[src/rtl/mem_arb_pkg.sv]
`default_nettype none
// ============================================================================
// Module      : mem_arb_pkg
// Description : Shared types and default sizes for the memory port arbiter.
// Revision    : 1.0 - initial release
// ============================================================================
package mem_arb_pkg;

  localparam int ADDR_W_DEF     = 10;
  localparam int CNT_W_DEF      = 16;
  localparam int STARVE_MAX_DEF = 4;

  // Who owns the read data coming back from memory next cycle
  typedef enum logic [1:0] {
    OWN_NONE = 2'd0,
    OWN_IF   = 2'd1,
    OWN_D    = 2'd2
  } owner_e;

endpackage
`default_nettype wire

[src/rtl/arb_sat_counter.sv]
`default_nettype none
// ============================================================================
// Module      : arb_sat_counter
// Description : Saturating up-counter with synchronous clear and synchronous
//               active-low reset. Holds at all-ones.
// Revision    : 1.0 - initial release
// ============================================================================
module arb_sat_counter #(
  parameter int WIDTH = 16
) (
  input  logic             clk,
  input  logic             reset,
  input  logic             inc,
  input  logic             clr,
  output logic [WIDTH-1:0] count
);

  logic [WIDTH-1:0] count_q;
  logic [WIDTH-1:0] count_d;

  // Next count: clear wins over increment; increment stops at all-ones
  always_comb begin
    count_d = count_q;
    if (clr) begin
      count_d = '0;
    end else if (inc && (count_q != {WIDTH{1'b1}})) begin
      count_d = count_q + WIDTH'(1);
    end
  end

  // Count register
  always_ff @(posedge clk) begin
    if (!reset) begin
      count_q <= '0;
    end else begin
      count_q <= count_d;
    end
  end

  assign count = count_q;

endmodule
`default_nettype wire

[src/rtl/mem_port_arbiter.sv]
`default_nettype none
// ============================================================================
// Module      : mem_port_arbiter
// Description : Shares one single-port 1-cycle-latency word memory between
//               instruction fetch and load/store. One grant per cycle, data
//               has priority, read data is routed back by a registered owner
//               tag, and cycles with both ports requesting are counted.
//               Optional macro ARB_STARVE_GUARD_EN: after STARVE_MAX denied
//               fetch cycles, fetch wins the next conflict once.
// Revision    : 1.0 - initial release
// ============================================================================
module mem_port_arbiter
  import mem_arb_pkg::*;
#(
  parameter int ADDR_W     = ADDR_W_DEF,
  parameter int STARVE_MAX = STARVE_MAX_DEF,
  parameter int CNT_W      = CNT_W_DEF
) (
  input  logic              clk,
  input  logic              reset,
  input  logic              if_req,
  input  logic [ADDR_W-1:0] if_addr,
  output logic              if_gnt,
  output logic              if_rvalid,
  output logic [31:0]       if_rdata,
  input  logic              d_req,
  input  logic              d_we,
  input  logic [3:0]        d_be,
  input  logic [ADDR_W-1:0] d_addr,
  input  logic [31:0]       d_wdata,
  output logic              d_gnt,
  output logic              d_rvalid,
  output logic [31:0]       d_rdata,
  output logic              mem_en,
  output logic [3:0]        mem_we,
  output logic [ADDR_W-1:0] mem_addr,
  output logic [31:0]       mem_wdata,
  input  logic [31:0]       mem_rdata,
  output logic [CNT_W-1:0]  conflict_cnt
);

  owner_e owner_q;
  owner_e owner_d;
  logic   force_if;

`ifdef ARB_STARVE_GUARD_EN
  localparam int STARVE_W = $clog2(STARVE_MAX + 1);

  logic [STARVE_W-1:0] starve_cnt;

  // Counts consecutive denied fetch cycles; any fetch grant or idle fetch clears it
  arb_sat_counter #(
    .WIDTH (STARVE_W)
  ) u_starve_cnt (
    .clk   (clk),
    .reset (reset),
    .inc   (if_req & ~if_gnt),
    .clr   (if_gnt | ~if_req),
    .count (starve_cnt)
  );

  assign force_if = if_req && (starve_cnt >= STARVE_W'(STARVE_MAX));
`else
  assign force_if = 1'b0;
`endif

  // Grant selection and memory request mux; reset low suppresses every grant
  always_comb begin
    d_gnt     = 1'b0;
    if_gnt    = 1'b0;
    mem_en    = 1'b0;
    mem_we    = 4'b0000;
    mem_addr  = '0;
    mem_wdata = 32'h0;
    owner_d   = OWN_NONE;
    if (reset) begin
      if (d_req && !force_if) begin
        d_gnt    = 1'b1;
        mem_en   = 1'b1;
        mem_addr = d_addr;
        if (d_we) begin
          mem_we    = d_be;
          mem_wdata = d_wdata;
        end else begin
          owner_d = OWN_D;
        end
      end else if (if_req) begin
        if_gnt   = 1'b1;
        mem_en   = 1'b1;
        mem_addr = if_addr;
        owner_d  = OWN_IF;
      end
    end
  end

  // Owner tag of the access whose read data arrives next cycle
  always_ff @(posedge clk) begin
    if (!reset) begin
      owner_q <= OWN_NONE;
    end else begin
      owner_q <= owner_d;
    end
  end

  assign if_rvalid = (owner_q == OWN_IF);
  assign d_rvalid  = (owner_q == OWN_D);
  assign if_rdata  = if_rvalid ? mem_rdata : 32'h0;
  assign d_rdata   = d_rvalid  ? mem_rdata : 32'h0;

  // Contention statistics: cycles with both ports requesting
  arb_sat_counter #(
    .WIDTH (CNT_W)
  ) u_conflict_cnt (
    .clk   (clk),
    .reset (reset),
    .inc   (if_req & d_req),
    .clr   (1'b0),
    .count (conflict_cnt)
  );

endmodule
`default_nettype wire
[config.mk]
export PLATFORM = asap7
export DESIGN_NAME = mem_port_arbiter
export DESIGN_NICKNAME = d
export VERILOG_FILES = /design/src/rtl/mem_arb_pkg.sv /design/src/rtl/arb_sat_counter.sv /design/src/rtl/mem_port_arbiter.sv
export SDC_FILE = /design/constraint.sdc
export NUM_CORES = 1
export LEC_CHECK = 0
export ABC_CLOCK_PERIOD_IN_PS = 430
export BUFFER_PORTS_ARGS = -buffer_cell BUFx2_ASAP7_75t_R
export CAP_MARGIN = 10
export CORE_MARGIN = 1.2
export CORE_UTILIZATION = 29
export CORNER = TC
export DETAILED_ROUTE_END_ITERATION = 10
export GPL_TIMING_DRIVEN = 1
export PLACE_DENSITY = 0.68
export SLEW_MARGIN = 20
export SYNTH_ARGS = -nofsm -noshare
export SYNTH_HDL_FRONTEND = slang
export SYNTH_SLANG_ARGS = --single-unit
[constraint.sdc]
# times in ps, capacitances in fF
create_clock -name clk -period 430 [get_ports clk]
set_input_delay 21.5 -clock clk [delete_from_list [all_inputs] [get_ports clk]]
set_output_delay 21.5 -clock clk [all_outputs]
set_load 1 [all_outputs]
; ---- Word level (Yosys, flattened, before mapping)
; Cells that the tools add are included.
[totals]
latchBits = 0
ram_bits = 0
mem_bits_ro = 0
inputBits = 93
mem_count = 0
wordCells = 29
regBits = 18
output_inout_bits = 131
[classes]
reduce_logical = 1
n_addsub = 1
shift = 0
bitwise_logic = 1
div = 0
n_eq_ne = 3
mul = 0
mux = 21
order_cmp = 0
[op_table]
columns = cell, n
row1 = 32-bit two-way mux, 5
row2 = 10-bit two-way mux, 3
row3 = "16-bit by 1-bit adder with 16-bit output, second input constant", 1
row4 = "16-bit != test, second input constant", 1
row5 = 4-bit two-way mux, 3
row6 = 1-bit two-way mux, 8
row7 = 2-bit two-way mux, 2
row8 = "2-bit by 1-bit == test with 1-bit output, second input constant", 1
row9 = "2-bit == test, second input constant", 1
row10 = 1-bit AND, 1
row11 = 1-bit logical AND, 1

; ---- Depth between registers and ports, before layout
[depth]
depth_word = 3
ltp_mapped = 6
ltp_nobuf = 4

; ---- By module
; Synthesis repeated with hierarchy kept, for this count alone.
[hier_totals]
cells_unflattened = 268
hier_area_um2 = 29.874
[by_module_without_submodules]
columns = module, seq_area_each_um2, area_per_inst_um2, cells_per_inst, n_inst
row1 = mem_port_arbiter, 0.583, 16.986, 167, 1
row2 = arb_sat_counter, 4.666, 12.889, 101, 1

; ---- Worst setup path after synthesis
; No wires, ideal clock.
[synth_timing]
kind = flip-flop to flip-flop
startpoint = reg u_conflict_cnt.count_q[5] (netlist: u_conflict_cnt.count[5])
endpoint = reg u_conflict_cnt.count_q[14] (netlist: u_conflict_cnt.count[14])
path_buffers = 2
setup_time_ps = 20.2
t_required_ps = 409.8
stages_incl_launch_ff = 7
arrival_ps = 233.8
period_less_slack_ps = 254.0
setup_slack_ps = 176.0
path_cell_list = DFFHQNx1 > OR4x1 > BUFx2 > OR4x1 > BUFx3 > OAI21x1 > AND3x2
[synth_via]
elab_chain_cells = 2
elab_cells_between_ends = 3
classes_between = add/sub: 1 / eq/ne: 1 / reduce/logical: 1
[synth_rtl]
columns = element, line
row1 = start: declaration, arb_sat_counter.sv:18  ; logic [WIDTH-1:0] count_q;
row2 = start signal: assignment, arb_sat_counter.sv:36  ; count_q <= count_d;
row3 = "parallel branches: the longest is 2 deep, another holds 16-bit by 1-bit adder with 16-bit output", --
; Parallel ways; which one is timed is not known.
; A chain may end at the register's enable or synchronous reset.

; ---- Final worst setup path
[layout_timing]
startpoint = reg owner_q[1]
endpoint = out d_rdata[11]
[layout_via]
elab_chain_cells = 2
[layout_rtl]
columns = element, line
row1 = start: declaration, mem_port_arbiter.sv:42  ; owner_e owner_q;
row2 = start signal: assignment, mem_port_arbiter.sv:101  ; owner_q <= owner_d;
row3 = 2-bit == test, mem_port_arbiter.sv:106  ; assign d_rvalid = (owner_q == OWN_D);
row4 = 32-bit two-way mux, mem_port_arbiter.sv:108  ; assign d_rdata = d_rvalid ? mem_rdata : 32'h0;
row5 = end: declaration, mem_port_arbiter.sv:33  ; output logic [31:0] d_rdata,
; No other way between the ends.

==> results.md <==
- CP Cell Sequence: BUFx3 -> INVx1 -> AND3x1 -> BUFx2
- Latest clock arrival within the worst-skew pair: 46 ps
- Grt M2 use: 17.9%
- Worst slew margin: 32.4%
- Crit-path slowest cell: INVx1
- Layout area overhead: 65.7%
- Final Cycle Share: 81.7%
- Finished Layout Cells: 525
- Status: finished, final reports clean
- Share of post-route cells with drive strength above 1: 63.5%
- WL/cell: 2.03 µm
- DP Wirelength: 920 µm
- Ys async rst share: 0%
- Post-CTS Resized: 0
- M3 Wirelength: 451 µm
- Port Buf Inserts: 223
- Most used routing layer: M2
- Fmax: 2.85 GHz
- First-pass GRT wire length: 1.59 mm
- Largest net degree at the start of global routing: 37
- P per Cell Area: 2920 nW/µm²
- Pre-antenna DRT Iters: 4
- Antenna cell count: 0
- Core area: 85.8 µm²
- Most used DFF post-synth: DFFHQNx1
- Crit Path Max Fanout: 34
- Top-area cell type share of the netlist area: 23.7%
- Antenna Nets Post-Route: 0
- WL M4: 162 µm
- Via count: 3,225
- DRT iter0 DRCs: 57
- Setup_tns: 0 ps
- H-tree level count: 1
- Initial Utilization: 30.1%
- # Max-Cap Violations: 0
- Fin nets: 551
- Vias per cell: 6.14
- Tmin final: 351 ps
- DRC: 0
- Commonest non-fill, non-tap cell in the layout: BUFx2
- Number of synthesized register bits: 18
- GRT overflow: 0
- Crit path DAT: 330 ps
- CP startpoint kind: flip-flop
- Critical path class: reg2out
- Vias in the first global route: 3,072
- Num CTS Buffers: 3
- CTS clk-pin slew, worst paths: 31 ps
- Syn Inst Count: 251
- Seq/Total Area, Yosys: 20.3%
- Lkg Pwr: 0.0454 µW
- Routability cong.: 0.614
- Library cells used by synthesis: 23
- CTS tree: done
- Root Buffer: BUFx2
- Worst Path Required: 409 ps
- Syn avg cell area: 0.103 µm²
- Die Ht: 11.8 µm
- WL final: 1.07 mm
- Clock sinks: 18
- Net Count, Synth: 344
- M3 GRT Util: 16.3%
- Hold depth: 3
- IO Count: 224
- Largest cells by area after synthesis: AND3x1, DFFHQNx1, AND2x2
- Final hold violation count: 0
- Die width: 11.8 µm
- Most frequent cells in the layout: BUFx2, AND3x1, AND2x2, INVx1, DFFHQNx1
- Worst Tran Pin Value: 216 ps
- M4 Resource Use GR: 4.14%
- All-Layer GR Usage: 8.68%
- Yosys warnings: 1
- Fin. max-slew vios: 0
- DRT M2 WL: 356 µm
- Core Rows: 34
- Hold Crit Class: in2reg
- Placed cells: 519
- Worst Setup End Kind: output port
- Die Area: 140 µm²
- Worst clock skew: 3.89 ps
- Maximum vdd drop: 0.000994 V
- Mapped Area: 25.8 µm²
- RSZ-0062 raised after global routing: no
- Area leader, netlist: AND3x1
- Final setup fails: 0
- Highest cell delay on the worst timing path: 111 ps
- Worst R2R Path Depth: 4
- Clk buf depth: 2
worst max-delay path, delay by kind of cell, from the launching register on:
kind | cells | cell delay, ps
flip-flops | 1 | 53
AND/OR/NAND/NOR | 1 | 47
buffers and inverters | 3 | 173
flip-flops by register name, indices dropped and copies added (netlist names):
name and count:
u_conflict_cnt.count 16, owner_q 2
through the flow:
| stage | power (µW) | cell area [µm²] | hold WS [ps] | util (%) | worst slack, ps |
|---|---|---|---|---|---|
| floorplan | 72.7 | 25.8 | 24.7 | - | 176 |
| global placement | 99.7 | 42.3 | 49.8 | 49.3 | 137 |
| detailed placement | 100 | 42.3 | 49.5 | 49.3 | 133 |
| CTS | 126 | 42.8 | 11.1 | 49.9 | 82.5 |
| global route | 130 | 42.8 | 10.7 | 49.9 | 65.0 |
| finish | 125 | 42.8 | 12.1 | 49.9 | 78.7 |
final cells by class:
class	count	area (µm²)
Clock buffer	4	0.335
Multi-Input combinational cell	187	17.7
Sequential cell	18	5.25
Inverter	21	0.919
Timing Repair Buffer	227	16.6
Tap cell	68	1.98
Fill cell	469	43.0
report_power, final:
part / switching (µW) / total (µW) / internal [µW] / leakage (µW)
clock network: 15.7 / 27.2 / 11.4 / 0.000341
registers: 0.555 / 50.3 / 49.7 / 0.00395
logic: 20.3 / 47.7 / 27.3 / 0.0411
routing by layer:
| metal | share of wire, % | up-vias |
|---|---|---|
| M1 | - | 1285 |
| M2 | 33 | 1528 |
| M3 | 42 | 286 |
| M4 | 15 | 126 |
| M5 | 8.9 | 0 |
| M6 | 0 | 0 |
| M7 | 0 | - |
Yosys cell counts (2+ instances only):
| library cell | instances |
|---|---|
| DFFHQNx1 | 18 |
| OA211x2 | 8 |
| NAND2x1 | 7 |
| BUFx2 | 22 |
| NOR3x1 | 2 |
| OR3x1 | 8 |
| BUFx3 | 2 |
| INVx1 | 21 |
| NOR2x1 | 7 |
| OR4x1 | 7 |
| AO21x1 | 6 |
| OA21x2 | 2 |
| OAI21x1 | 8 |
| AND3x1 | 70 |
| AND2x2 | 45 |
| AND3x2 | 2 |
| AO32x1 | 10 |
kinds of logic (layout without fill, tap and decap cells):
| group | after synthesis | in the layout | synth area share, % |
|---|---|---|---|
| flip-flops | 18 | 18 | 20.3 |
| AND/OR/NAND/NOR | 151 | 151 | 52.5 |
| buffers and inverters | 46 | 252 | 11.0 |
| AO/OA/AOI/OAI | 36 | 36 | 16.1 |
worst paths after layout:
check / startpoint / end / slack (ps)
max: owner_q[1] / d_rdata[11] / 79
min: if_req / owner_q[0] / 12
max reg2reg: u_conflict_cnt.count[0] / u_conflict_cnt.count[14] / 141
min reg2reg: u_conflict_cnt.count[6] / u_conflict_cnt.count[6] / 74
repair_timing:
| action | 4_1_cts | 5_1_grt |
|---|---|---|
| hold endpoints to repair | 2 | 0 |
| endpoints found under the setup margin | 0 | 0 |
| hold buffers | 2 | 0 |
| setup buffers | 0 | 0 |
No activity file was read; power rests on OpenSTA's default activity.
